===== src/rtl/imem_loader_pkg.sv =====
// Shared definitions for the instruction-memory loader: FSM state encoding
// and the constants of the byte-stream frame format.
package imem_loader_pkg;

    localparam int BYTES_PER_WORD = 4;
    localparam int BYTE_CNT_W     = $clog2(BYTES_PER_WORD);
    localparam int LEN_W          = 16;

    typedef enum logic [2:0] {
        ST_IDLE   = 3'd0,
        ST_LEN_HI = 3'd1,
        ST_LEN_LO = 3'd2,
        ST_DATA   = 3'd3,
        ST_WRITE  = 3'd4,
        ST_CSUM   = 3'd5,
        ST_DONE   = 3'd6,
        ST_ERR    = 3'd7
    } state_e;

    // States in which a byte may be taken from the stream.
    function automatic logic is_receiving(input state_e s);
        return (s == ST_LEN_HI) || (s == ST_LEN_LO) || (s == ST_DATA) || (s == ST_CSUM);
    endfunction

endpackage


===== src/rtl/loader_word_asm.sv =====
// Byte-to-word assembler for the loader: MSB-first shift register, byte
// position counter and running XOR checksum of every data byte.
module loader_word_asm
    import imem_loader_pkg::*;
(
    input  logic                  clk_i,
    input  logic                  rst_ni,
    input  logic                  clear_i,
    input  logic                  shift_i,
    input  logic                  xor_i,
    input  logic [7:0]            byte_i,
    output logic [31:0]           word_o,
    output logic [BYTE_CNT_W-1:0] byte_cnt_o,
    output logic [7:0]            csum_o
);

    logic [31:0]           word_q;
    logic [BYTE_CNT_W-1:0] byte_cnt_q;
    logic [7:0]            csum_q;

    // Clear wins over shift/xor so a restart always begins from a clean frame.
    always_ff @(posedge clk_i or negedge rst_ni) begin
        if (!rst_ni) begin
            word_q     <= '0;
            byte_cnt_q <= '0;
            csum_q     <= '0;
        end else if (clear_i) begin
            word_q     <= '0;
            byte_cnt_q <= '0;
            csum_q     <= '0;
        end else begin
            if (shift_i) begin
                word_q     <= {word_q[23:0], byte_i};
                byte_cnt_q <= byte_cnt_q + 1'b1;
            end
            if (xor_i) begin
                csum_q <= csum_q ^ byte_i;
            end
        end
    end

    assign word_o     = word_q;
    assign byte_cnt_o = byte_cnt_q;
    assign csum_o     = csum_q;

endmodule


===== src/rtl/imem_loader.sv =====
// Loads a program image from a byte stream into insMem while holding the CPU
// in reset; the CPU is released only after the full image and a good checksum.
module imem_loader
    import imem_loader_pkg::*;
#(
    parameter int ADDR_WIDTH = 10,
    parameter int MAX_WORDS  = 2 ** ADDR_WIDTH
) (
    input  logic                  clk_i,
    input  logic                  rst_ni,
    input  logic                  start_i,
    input  logic                  in_valid_i,
    input  logic [7:0]            in_data_i,
    output logic                  in_ready_o,
    output logic                  im_we_o,
    output logic [ADDR_WIDTH-1:0] im_addr_o,
    output logic [31:0]           im_wdata_o,
    output logic                  cpu_rst_o,
    output logic                  busy_o,
    output logic                  done_o,
    output logic                  error_o
);

    state_e                state_q, state_d;
    logic [LEN_W-1:0]      len_q, len_d;
    logic [ADDR_WIDTH:0]   idx_q, idx_d;
    logic                  in_ready_q, im_we_q, cpu_rst_q, busy_q, done_q, error_q;

    logic                  accept;
    logic                  asm_clear, asm_shift, asm_xor;
    logic [31:0]           asm_word;
    logic [BYTE_CNT_W-1:0] asm_byte_cnt;
    logic [7:0]            asm_csum;
    logic [LEN_W-1:0]      len_full;

    loader_word_asm u_word_asm (
        .clk_i      (clk_i),
        .rst_ni     (rst_ni),
        .clear_i    (asm_clear),
        .shift_i    (asm_shift),
        .xor_i      (asm_xor),
        .byte_i     (in_data_i),
        .word_o     (asm_word),
        .byte_cnt_o (asm_byte_cnt),
        .csum_o     (asm_csum)
    );

    assign accept   = in_valid_i & in_ready_q;
    assign len_full = {len_q[LEN_W-1:8], in_data_i};

    always_comb begin
        state_d   = state_q;
        len_d     = len_q;
        idx_d     = idx_q;
        asm_clear = 1'b0;
        asm_shift = 1'b0;
        asm_xor   = 1'b0;
        unique case (state_q)
            ST_IDLE, ST_DONE, ST_ERR: begin
                if (start_i) begin
                    state_d   = ST_LEN_HI;
                    len_d     = '0;
                    idx_d     = '0;
                    asm_clear = 1'b1;
                end
            end
            ST_LEN_HI: begin
                if (accept) begin
                    len_d   = {in_data_i, len_q[7:0]};
                    state_d = ST_LEN_LO;
                end
            end
            ST_LEN_LO: begin
                if (accept) begin
                    len_d = len_full;
                    if (len_full == '0) begin
                        state_d = ST_CSUM;
                    end else if (32'(len_full) > MAX_WORDS) begin
                        state_d = ST_ERR;
                    end else begin
                        state_d = ST_DATA;
                    end
                end
            end
            ST_DATA: begin
                if (accept) begin
                    asm_shift = 1'b1;
                    asm_xor   = 1'b1;
                    if (asm_byte_cnt == BYTE_CNT_W'(BYTES_PER_WORD - 1)) begin
                        state_d = ST_WRITE;
                    end
                end
            end
            ST_WRITE: begin
                // Index is one bit wider than the address so N == MAX_WORDS ends cleanly.
                if (32'(idx_q) + 32'd1 < 32'(len_q)) begin
                    idx_d   = idx_q + 1'b1;
                    state_d = ST_DATA;
                end else begin
                    state_d = ST_CSUM;
                end
            end
            ST_CSUM: begin
                if (accept) begin
                    state_d = (in_data_i == asm_csum) ? ST_DONE : ST_ERR;
                end
            end
            default: state_d = ST_IDLE;
        endcase
    end

    always_ff @(posedge clk_i or negedge rst_ni) begin
        if (!rst_ni) begin
            state_q    <= ST_IDLE;
            len_q      <= '0;
            idx_q      <= '0;
            in_ready_q <= 1'b0;
            im_we_q    <= 1'b0;
            cpu_rst_q  <= 1'b1;
            busy_q     <= 1'b0;
            done_q     <= 1'b0;
            error_q    <= 1'b0;
        end else begin
            state_q    <= state_d;
            len_q      <= len_d;
            idx_q      <= idx_d;
            in_ready_q <= is_receiving(state_d);
            im_we_q    <= (state_d == ST_WRITE);
            cpu_rst_q  <= (state_d != ST_DONE);
            busy_q     <= is_receiving(state_d) || (state_d == ST_WRITE);
            done_q     <= (state_d == ST_DONE);
            error_q    <= (state_d == ST_ERR);
        end
    end

    assign in_ready_o = in_ready_q;
    assign im_we_o    = im_we_q;
    assign im_addr_o  = idx_q[ADDR_WIDTH-1:0];
    assign im_wdata_o = asm_word;
    assign cpu_rst_o  = cpu_rst_q;
    assign busy_o     = busy_q;
    assign done_o     = done_q;
    assign error_o    = error_q;

endmodule


===== config.mk =====
export PLATFORM = ihp-sg13g2
export DESIGN_NAME = imem_loader
export DESIGN_NICKNAME = d
export VERILOG_FILES = /design/src/rtl/imem_loader_pkg.sv /design/src/rtl/loader_word_asm.sv /design/src/rtl/imem_loader.sv
export SDC_FILE = /design/constraint.sdc
export NUM_CORES = 1
export LEC_CHECK = 0
export ABC_AREA = 1
export BUFFER_PORTS_ARGS = -buffer_cell sg13g2_buf_2
export CAP_MARGIN = 20
export CORE_MARGIN = 25
export CORE_UTILIZATION = 58
export CTS_BUF_LIST = sg13g2_buf_2
export DETAILED_ROUTE_END_ITERATION = 8
export PLACE_DENSITY = 0.82
export SLEW_MARGIN = 0
export SYNTH_ARGS = -nofsm -noshare
export SYNTH_HDL_FRONTEND = slang
export SYNTH_SLANG_ARGS = --single-unit

===== constraint.sdc =====
create_clock -name clk_i -period 2.3 [get_ports clk_i]
set_input_delay 0.46 -clock clk_i [delete_from_list [all_inputs] [get_ports clk_i]]
set_output_delay 0.46 -clock clk_i [all_outputs]
set_load 0.02 [all_outputs]

After elaboration in Yosys (flattened, before gate mapping)
Index checks and enable logic that the tools add are counted.
Widths: inputs -> output; s select.

word-level totals
  register bits = 78
  input bits = 12
  logic and storage cells = 85

operators by class
  add/subtract/negate cells = 3
  magnitude comparators = 2
  equality and inequality tests = 21
  mux-type cells = 28
  bitwise logic cells = 4
  reductions and logical operators = 14

operators by type and width
  kind                   count
  $mux 32                2
  $pmux 16 s3            1
  $mux 16                2
  $mux 3                 9
  $eq 3x3->1 const B     8
  $mux 8                 3
  $mux 11                2
  $pmux 11 s2            1
  $pmux 3 s6             1
  $gt 16x11->1 const B   1
  $logic_not 16->1       1
  $lt 12x16->1           1
  $add 11x1->12 const B  1
  $eq 3x2->1 const B     4
  $add 11x1->11 const B  1
  $eq 8x8->1             1
  $ne 2x2->1 const B     4
  $reduce_and 4->1       2
  $reduce_bool 2->1      4
  $xor 8x8->8            1
  $eq 3x1->1 const B     2
  $mux 1                 5
  $logic_or 1x1->1       4
  $mux 2                 2
  other kinds (8)        9

Longest topological paths before layout
Gate-level depths: netlist of the first run.

  word-level depth = 10
  mapped depth = 19
  gate-level depth less buffers = 18

Cells and area by module
From an unflattened synthesis of the first run, not the netlist that was laid out.

second synthesis, totals
  cell total of the unflattened synthesis = 470
  area total of the unflattened synthesis = 7063.4 sq um

by module, submodules not included
  module           instances  cells an instance  area an instance (sq um)  sequential area each (sq um)
  imem_loader      1          274                3755.8                    1763.6
  loader_word_asm  1          196                3307.7                    2057.5

Worst setup path after synthesis of the first run
Ideal clock, no wire load.

  kind = register to register
  start = register idx_q[0]
  end = register idx_q[8]
  setup time = 128 ps
  arrival time = 1443 ps
  path slack = 729 ps
  stages on the path, launching flop included = 16
  clock period less this slack = 1571 ps
  cell sequence = dfrbpq_1 > nand2_2 > nor3_2 > nand3_1 > nor3_2 > nand4_1 > nand2_1 > nand3_1 > nor2_2 > nand2_2 > nand2_2 > nand2_2 > nand2_2 > buf_8 > nand2_1 > o21ai_1

between the ends
  word-level cells in the longest chain between the ends = 4
  elaborated cells between the ends (all ways) = 7
  classes of those cells = add/sub: 2; order compare: 1; eq/ne: 1; mux: 2; reduce/logical: 1

ends and longest elaborated chain
  what                               RTL line            source
  start, declared                    imem_loader.sv:26   logic [ADDR_WIDTH:0] idx_q, idx_d;
  start signal, assigned             imem_loader.sv:126  idx_q <= idx_d;
  $add 11x1->12                      imem_loader.sv:96   if (32'(idx_q) + 32'd1 < 32'(len_q)) begin
  $lt 12x16->1                       imem_loader.sv:96
  $ne 2x2->1 (no source line)        n/a
  $reduce_and 3->1 (no source line)  n/a

Parallel ways exist; a longest one is shown, timed or not. The select of a mux whose other input is x is not followed.
A chain may end at the register's enable or synchronous reset.

Worst setup path in the final report of the first run
  start = register idx_q[0]
  end = register idx_q[2]

Same word-level chain as after synthesis.

==> results of run 1 <==
-- worst min-delay path, stage by stage, from the launching register on --
cell and delay [ns]:
dfrbpq_1 0.19, nand2_1 0.04, o21ai_1 0.04
-- sequential cells by signal, indices dropped and copies added, names as in the netlist, 2 cells and up --
signal / cells
idx_q: 11
len_q: 16
state_q: 3
u_word_asm.byte_cnt_o: 2
u_word_asm.csum_o: 8
u_word_asm.word_o: 32
-- synth_stat cells --
| master | n | area share (%) |
|---|---|---|
| nand2_1 | 90 | 9.6 |
| dfrbpq_1 | 78 | 56 |
| o21ai_1 | 70 | 9.3 |
| inv_1 | 65 | 5.2 |
| nand3_1 | 29 | 3.9 |
| nor2_1 | 24 | 2.6 |
| buf_1 | 20 | 2.1 |
| a21oi_1 | 12 | 1.6 |
| nand2_2 | 7 | 1.1 |
| xor2_1 | 7 | 1.5 |
| xnor2_1 | 6 | 1.3 |
| nand4_1 | 5 | 0.80 |
| nor2b_1 | 5 | 0.66 |
| nand2b_1 | 4 | 0.53 |
| nor4_1 | 4 | 0.64 |
| nor3_1 | 3 | 0.40 |
| a221oi_1 | 2 | 0.43 |
| buf_8 | 2 | 0.69 |
| nor3_2 | 2 | 0.48 |
| a21o_1 | 1 | 0.19 |
| and2_1 | 1 | 0.13 |
| and3_1 | 1 | 0.19 |
| inv_2 | 1 | 0.11 |
| nand3b_1 | 1 | 0.19 |
| nor2_2 | 1 | 0.16 |
| nor4_2 | 1 | 0.32 |
-- per-layer routing --
metal,global-route usage (%),up-vias,wire length (µm)
Metal3,10.25,93,5138
Metal5,0,-,50
Metal2,18.31,1432,7032
Metal1,-,1645,-
Metal4,0.1938,5,459
-- cell families (layout without fill, tap and decap cells) --
family                 Yosys count  in the layout
AO/OA/AOI/OAI                   85             85
XOR/XNOR                        13             13
buffers and inverters           88            178
flip-flops                      78             78
AND/OR/NAND/NOR                178            178
-- layout make-up --
cell class	instances	area [µm²]	area share (%)
multi-input cells	276	2448	32.30
clock buffers	17	154.2	2.035
clock inverters	2	10.89	0.1437
flip-flops and latches	78	3821	50.43
inverters	66	361.1	4.765
repair buffers	93	782.0	10.32
-- placed cells by master, fill, tap and decap left out, types with 2 or more instances in the layout --
cell / synthesis / layout
buf_1: 20 / 34
inv_1: 65 / 67
xor2_1: 7 / 7
buf_2: 0 / 76
nand2_1: 90 / 90
dfrbpq_1: 78 / 78
xnor2_1: 6 / 6
nand4_1: 5 / 5
nor2_1: 24 / 24
o21ai_1: 70 / 70
nand2_2: 7 / 7
nor4_1: 4 / 4
nand2b_1: 4 / 4
nor2b_1: 5 / 5
a21oi_1: 12 / 12
a221oi_1: 2 / 2
nor3_2: 2 / 2
nand3_1: 29 / 29
nor3_1: 3 / 3
-- report_power, final --
part,switching (mW),internal (mW),total (mW)
Combinational,0.845,0.432,1.28
Clock,0.277,0.146,0.424
Sequential,0.140,2.36,2.50
-- worst min-delay path by stage --
stage	depth (start not counted)	slack (ns)	to
after floorplan	2	0.27	idx_q[10]
after detailed placement	2	0.28	u_word_asm.word_o[27]
after global routing	3	0.30	len_q[6]
after CTS	2	0.30	u_word_asm.word_o[29]
after global placement	2	0.28	u_word_asm.word_o[30]
final	2	0.30	u_word_asm.word_o[29]
==> flow_summary.toml, run 1 <==
[logic_synthesis]
synth_area_um2 = 6822
synth_seq_cells = 78
syn_inst = 442
yosys.area_share.simple_pct = 21.60
yosysSeqAreaShare_pct = 56.01
avgSynthCellArea_um2 = 15.43
synth.net_count = 454
synthMuxAreaShare_pct = 0
synth_comb_area_leader = "simple AND/OR/NAND/NOR gates"
synth-compound-area-share_pct = 11.52
yosysWarnings = 1
synth_xor_xnor_area_share_pct = 2.766
synth_cell_types = 26

[cts]
cts_resized = 0
htreeDepth = 4
cts_buffer_depth = 2
cts_tree = "done"
cts_buffers = 17
post-cts-setup-buffers = 0
cts_sinks = 78
insertion_delay_ns = 0.31
cts-root-buf = "buf_2"
cts_hold_repair.buffers = 0
cts.clk_slew.worst_paths_ns = 0.06

[power]
power_mw = 4.205
vdd.ir_drop.worst_v = 0.005468
p_leak_nw = 268.5
power_density_nw_per_um2 = 555.0

[critical_path]
path_depth = 15
crit_fanout = 8
worst_path_max_delay_cell = "dfrbpq_1"
cp-end-kind = "flip-flop"
slowest_delay_ns = 0.27
r2r_end = "idx_q[2]"
arrival_ns = 2.08
critical_path.cell_chain = "nand2_2, nor3_2, nand3_1, nor3_2, nand4_1, nand2_1, nand3_1, nor2_2, nand2_2, nand2_2, nand2_2, nand2_2, buf_1, nand2_1, o21ai_1"
reg2reg_slack_ns = 0.41
crit_buf_inv = 1
rr_worst_depth = 15
cp_common_cell = "nand2_2"
crit_end = "idx_q[2]"
worstSetupStartpointType = "flip-flop"
crit_path_start = "idx_q[0]"
cpLargestDelayFamily = "simple AND/OR/NAND/NOR gates"
cp_data_required_time_ns = 2.49
crit_type = "flip-flop to flip-flop"
timing.rr.start = "idx_q[0]"

[floorplanning]
core_um2 = 11430
die_w_um = 158.5
die_area_um2 = 25110
rows = 28
io_pins = 60
fp.dieH_um = 158.5
taps = 0
start_util_pct = 59.68

[timing]
fin_crit_ns = 1.888
setup_viol = 0
drv_fanout = 1
maxSlewViolCount = 0
fmax_mhz = 529.7
setup_slack_ns = 0.4123
rsz0062_at_grt = "no"
worstMarginPinSlew_ns = 0.3212
hold_violations = 0
whs_ns = 0.2980
relSlewSlack_pct = 87.19
setup_tns_ns = 0
skew_ns = 0.01191
fin_crit_sh_pct = 82.07

[detailed_routing]
drt-pass1-iter-count = 4
dr.first_iter.drc_count = 197
via_per_inst = 5.968
routed_wl_um = 12680
drtAntennaViolNets = 0
wl_per_cell_um = 23.83
drc_errors = 0
routed-via-count = 3175

[flow_run]
cap_violations = 0

[place]
gp_congestion = 0.4872
post-dp-hpwl_um = 10010
preCtsSetupSlack_ns = 0.4236
dp_cells = 513
numPortBuffers = 59
place_area_um2 = 7412

[global_route]
antenna_found_initial = 0
grt_pass1_vias = 3160
gr-total-overflow = 0
grt_first_pass_wirelength_um = 20150
gr-usage-all-layers_pct = 6.951
grt_max_degree = 17

[final_layout]
fin_nets = 544
final_core_util_pct = 66.29
diodes = 0
finalNonFillerCells = 532
drive_above_1_share_pct = 16.54
fill_cells = 606
areaGrowthSynthToFinish_pct = 11.06
stdcell_area_um2 = 7577

[min_path]
hold_start = "u_word_asm.word_o[29]"
hp-class = "flip-flop to flip-flop"

[run_status]
status = "finished, violations left"
violations = "fanout limit"
No activity file was read; power rests on OpenSTA's default activity.
==> run 2: changes to the inputs <==
- ABC_AREA: 1 -> 0
- CORE_UTILIZATION: 58 -> 59
- clock period: 2.3 -> 1.9 ns (I/O delays scaled with it)
==> run 2 against run 1 <==
The flow still finishes with violations (fanout limit). Maximum frequency increased by 4.5%. Register-to-register slack lost 0.32 ns. Sequential share of layout area down 5.5 points. Critical path depth is 5 lower. Design area increased by 12%. Via count rose by 23%. Total power up 38%. First-iteration DRC count grew 100%. Clock power increased by 22%. Core utilization down 0.94 points. Critical endpoint unchanged.
==> flow_summary.toml, run 2 <==
[cts]
cts_tree = "done"
cts_buffer_depth = 2
insertion_delay_ns = 0.33
cts.clk_slew.worst_paths_ns = 0.07
cts_buffers = 17
cts_resized = 0
htreeDepth = 4
cts_sinks = 78
cts-root-buf = "buf_2"

[logic_synthesis]
yosys.area_share.simple_pct = 23.21
yosysSeqAreaShare_pct = 48.73
synth-compound-area-share_pct = 15.34
synth_comb_area_leader = "simple AND/OR/NAND/NOR gates"
synth_seq_cells = 78
synth_xor_xnor_area_share_pct = 2.036
synth.most_common_cell = "o21ai_1"
synthMuxAreaShare_pct = 0.9255
ys.flop_type = "dfrbpq_1"
avgSynthCellArea_um2 = 15.23
synth_common_cells = "o21ai_1, dfrbpq_1, nand2_1, nand3_1, inv_1"
yosysWarnings = 1
synth_top_area_share_pct = 48.73
synth_cell_types = 34
synth_area_leaders = "dfrbpq_1, o21ai_1, nand3_1"
synth_largest_area_cell = "dfrbpq_1"
synth.net_count = 527
syn_inst = 515
synth_area_um2 = 7842

[power]
pwr-share-clk_pct = 8.9
p_comb_share_pct = 34.4
seqPwrFrac_pct = 56.7
switching_share_pct = 31.53
p_leak_nw = 324.8
p_int_mw = 3.973
power_switching_mw = 1.830
power_density_nw_per_um2 = 682.7
power_mw = 5.804
vdd.ir_drop.worst_v = 0.006535

[final_layout]
areaGrowthSynthToFinish_pct = 8.399
stdcell_area_um2 = 8500
final_core_util_pct = 65.34
seq_area_um2 = 3821
fill_cells = 649
multi_input_area_um2 = 3255
largest_reg_flops = 32
mostFrequentLayoutCells = "o21ai_1, buf_2, dfrbpq_1"
drive_above_1_share_pct = 14.59
fin_nets = 615
diodes = 0
mostFrequentLayoutCell = "o21ai_1"
finalNonFillerCells = 603

[timing]
fmax_mhz = 553.8
worstMarginPinSlew_ns = 0.4475
whs_ns = 0.2782
relSlewSlack_pct = 82.15
skew_ns = 0.009659
maxSlewViolCount = 0
drv_fanout = 1
fin_crit_ns = 1.806
hold_violations = 0
setup_viol = 0
fin_crit_sh_pct = 95.03
setup_slack_ns = 0.09445
setup_tns_ns = 0

[global_route]
grt_pass1_vias = 3793
grt_first_pass_wirelength_um = 23640
grt_use_metal4_pct = 0.3540
gr-usage-all-layers_pct = 7.685
gr-total-overflow = 0
busiest_layer = "Metal2"
grt_util_metal2_pct = 20.68
antenna_found_initial = 0
grtUsagemetal3_pct = 10.89
grt_max_degree = 17

[place]
gp_congestion = 0.4951
numPortBuffers = 59
place_area_um2 = 8283
dp_cells = 577
preCtsSetupSlack_ns = 0.1043
post-dp-hpwl_um = 11800

[run_status]
violations = "fanout limit"
status = "finished, violations left"

[detailed_routing]
drc_errors = 0
drtAntennaViolNets = 0
wl_per_cell_um = 24.69
routed-via-count = 3904
drt-pass1-iter-count = 5
routed_wl_um = 14890
dr.first_iter.drc_count = 398
via_per_inst = 6.474

[floorplanning]
die_area_um2 = 27320
io_pins = 60
start_util_pct = 60.28
rows = 30
die_w_um = 165.3
core_um2 = 13010
fp.dieH_um = 165.3
taps = 0

[critical_path]
crit_path_start = "idx_q[3]"
rr_worst_depth = 10
crit_type = "flip-flop to flip-flop"
worstSetupStartpointType = "flip-flop"
timing.rr.start = "idx_q[3]"
crit_fanout = 8
arrival_ns = 1.99
crit_end = "idx_q[2]"
cp-end-kind = "flip-flop"
cp_data_required_time_ns = 2.09
r2r_end = "idx_q[2]"
reg2reg_slack_ns = 0.09

[flow_run]
cap_violations = 0

[min_path]
hp-class = "input pin to flip-flop"
==> run 2: cell types whose count changed after synthesis, sizes merged, moves of 7 or more <==
cell,change
nand2b,+10
inv,-23
or2,+9
nand4,+8
a21oi,+7
o21ai,+15
buf,+32
nand2,-48
nand3,+16
==> run 2: critical path: stages (launching register included) <==
cell and delay (ns):
dfrbpq_1 0.26, and4_1 0.32, a221oi_1 0.12, or3_2 0.21, a21oi_1 0.10, o21ai_1 0.12
a221oi_1 0.20, buf_2 0.13, buf_8 0.08, o21ai_1 0.07, o21ai_1 0.06
==> run 2: repair_timing <==
item / 4_1_cts / 5_1_grt
setup buffers: 0 / 7
hold buffers: 0 / 0
endpoints found under the setup margin: 0 / 11
==> run 2: worst min path at each step <==
stage          cells after the start  slack, ns                    end                  start
6_report                           3       0.28              len_q[10]           in_data_i[2]
5_1_grt                            3       0.23               len_q[5]           in_data_i[5]
4_1_cts                            3       0.25              len_q[10]           in_data_i[2]
3_5_place_dp                       2       0.28  u_word_asm.word_o[26]  u_word_asm.word_o[26]
3_3_place_gp                       2       0.28  u_word_asm.word_o[28]  u_word_asm.word_o[28]
2_1_floorplan                      2       0.28               len_q[0]               len_q[0]
==> run 2: routing by layer <==
| metal | routed length, µm | up-vias | part of all wire [%] |
|---|---|---|---|
| Metal1 | - | 1972 | - |
| Metal2 | 7995 | 1782 | 54 |
| Metal3 | 6102 | 147 | 41 |
| Metal4 | 753 | 3 | 5.1 |
| Metal5 | 37 | - | 0.25 |
==> run 2: kinds of logic after synthesis <==
logic type             Yosys count
flip-flops                      78
AND/OR/NAND/NOR                202
AO/OA/AOI/OAI                  123
multiplexers                     4
buffers and inverters           97
XOR/XNOR                        11
==> run 2: layout make-up <==
class                   count  area share [%]
clock buffers              17           1.814
clock inverters             2          0.1281
inverters                  43           2.753
multi-input cells         340           38.29
flip-flops and latches     78           44.95
repair buffers            123           12.06
==> run 2: power groups by stage <==
stage               combinational, mW  clock [mW]  sequential (mW)
finish                           2.00       0.517             3.29
global route                     2.22       0.607             3.34
CTS                              1.96       0.540             3.29
detailed placement               1.95           0             3.34
global placement                 1.89           0             3.31
floorplan                        1.21           0             3.42
==> run 3: changes to the inputs <==
- CORE_ASPECT_RATIO: unset -> 1.5
==> run 3 against run 2 <==
The flow still finishes with violations (fanout limit). Design area about the same. Sequential power about the same. Combinational power about the same. Final cell count unchanged. Clock power increased by 2%. Non-clock buffer count unchanged. Critical endpoint is now idx_q[7]. Largest power group unchanged. Highest routed layer unchanged.
==> flow_summary.toml, run 3 (synthesis gave the netlist of run 2 again) <==
[cts]
cts_buffer_depth = 2
cts-root-buf = "buf_2"
htreeDepth = 4
cts_tree = "done"
cts_buffers = 17
insertion_delay_ns = 0.34
cts_sinks = 78
cts_hold_repair.buffers = 0
cts.clk_slew.worst_paths_ns = 0.07

[detailed_routing]
dr.first_iter.drc_count = 221
wl_per_cell_um = 26.03
drt-pass1-iter-count = 4
drc_errors = 0
drtAntennaViolNets = 0
routed_wl_um = 15700
routed-via-count = 3985
via_per_inst = 6.609

[floorplanning]
rows = 36
start_util_pct = 61.57
die_w_um = 144.1
fp.dieH_um = 191.2
io_pins = 60
taps = 0
core_um2 = 12740
die_area_um2 = 27560

[timing]
rsz0062_at_grt = "no"
hold_violations = 0
fmax_mhz = 564.4
fin_crit_ns = 1.772
maxSlewViolCount = 0
setup_tns_ns = 0
skew_ns = 0.01692
setup_viol = 0
relSlewSlack_pct = 86.79
drv_fanout = 1
worstMarginPinSlew_ns = 0.3313
fin_crit_sh_pct = 93.26

[place]
numPortBuffers = 59
post-dp-hpwl_um = 12400
gp_congestion = 0.5077

[global_route]
gr-total-overflow = 0
grt_max_degree = 17
antenna_found_initial = 0
grt_first_pass_wirelength_um = 25150
gr-usage-all-layers_pct = 7.986
grt_pass1_vias = 3775

[power]
p_leak_nw = 305.2
vdd.ir_drop.worst_v = 0.008347
power_density_nw_per_um2 = 686.7

[final_layout]
areaGrowthSynthToFinish_pct = 8.306
fin_nets = 615
mostFrequentLayoutCell = "o21ai_1"
diodes = 0
drive_above_1_share_pct = 14.76
mostFrequentLayoutCells = "o21ai_1, buf_2, dfrbpq_1"
largest_reg_flops = 32
final_core_util_pct = 66.68

[flow_run]
cap_violations = 0

[critical_path]
crit_fanout = 8
cp-end-kind = "flip-flop"
arrival_ns = 1.98
cp_data_required_time_ns = 2.11
worstSetupStartpointType = "flip-flop"
crit_type = "flip-flop to flip-flop"

[min_path]
hp-class = "input pin to flip-flop"

[run_status]
violations = "fanout limit"
status = "finished, violations left"
[run 3: per-stage QoR]
stage	setup slack [ns]	cell area (µm²)	total power [mW]	instances	hold slack, ns
2_1_floorplan	0.3435	7842	4.635	515	0.2762
3_3_place_gp	0.1252	8275	5.199	579	0.2751
3_5_place_dp	0.02673	8275	5.303	579	0.2806
4_1_cts	0.04183	8455	5.814	599	0.2452
5_1_grt	0.0004152	8493	6.186	603	0.2143
6_report	0.1282	8493	5.832	603	0.2660
[run 3: worst paths after layout]
check                                 startpoint                    end  slack, ns  cells past startpoint
max                                     idx_q[3]               idx_q[7]       0.13                     10
min                                 in_data_i[1]               len_q[9]       0.27                      3
max reg2reg                             idx_q[3]               idx_q[7]       0.13                     10
min reg2reg                u_word_asm.word_o[25]  u_word_asm.word_o[25]       0.29                      2
max in group asynchronous                 rst_ni  u_word_asm.word_o[31]       1.07                      3
min in group asynchronous                 rst_ni             state_q[0]       0.29                      1
[run 3: routing by layer]
metal	GRT usage, %	part of all wire [%]	vias up	wire, µm
Metal3	10.64	38	184	6044
Metal2	22.62	55	1817	8582
Metal4	0.2493	6.7	5	1050
Metal5	0	0.14	-	22
Metal1	-	-	1979	-
[run 3: cell type report]
cell class	count	area [µm²]
fill	644	4244
sequential	78	3821
multi-input combinational	340	3257
timing repair buffer	123	1016
inverter	43	234.1
clock buffer	17	154.2
clock inverter	2	10.89
[run 3: worst max-delay path, cell delays in order, from the launching register on]
cell and delay, ns:
dfrbpq_1 0.26, and4_2 0.28, buf_1 0.15, a22oi_1 0.09, or3_1 0.15, a21oi_1 0.08
o21ai_1 0.10, a221oi_1 0.23, buf_2 0.17, o21ai_1 0.08, o21ai_1 0.04
[run 3: timing repair]
action                     4_1_cts  5_1_grt
gates resized for setup          0        5
pin swaps                        1        4
setup buffers                    1        4
setup endpoints to repair        2       13
[run 3: power breakdown]
part	internal [mW]	total [mW]	switching [mW]
Clock	0.177	0.527	0.349
Combinational	0.763	2.02	1.25
Sequential	3.02	3.29	0.267
Total	3.96	5.83	1.87
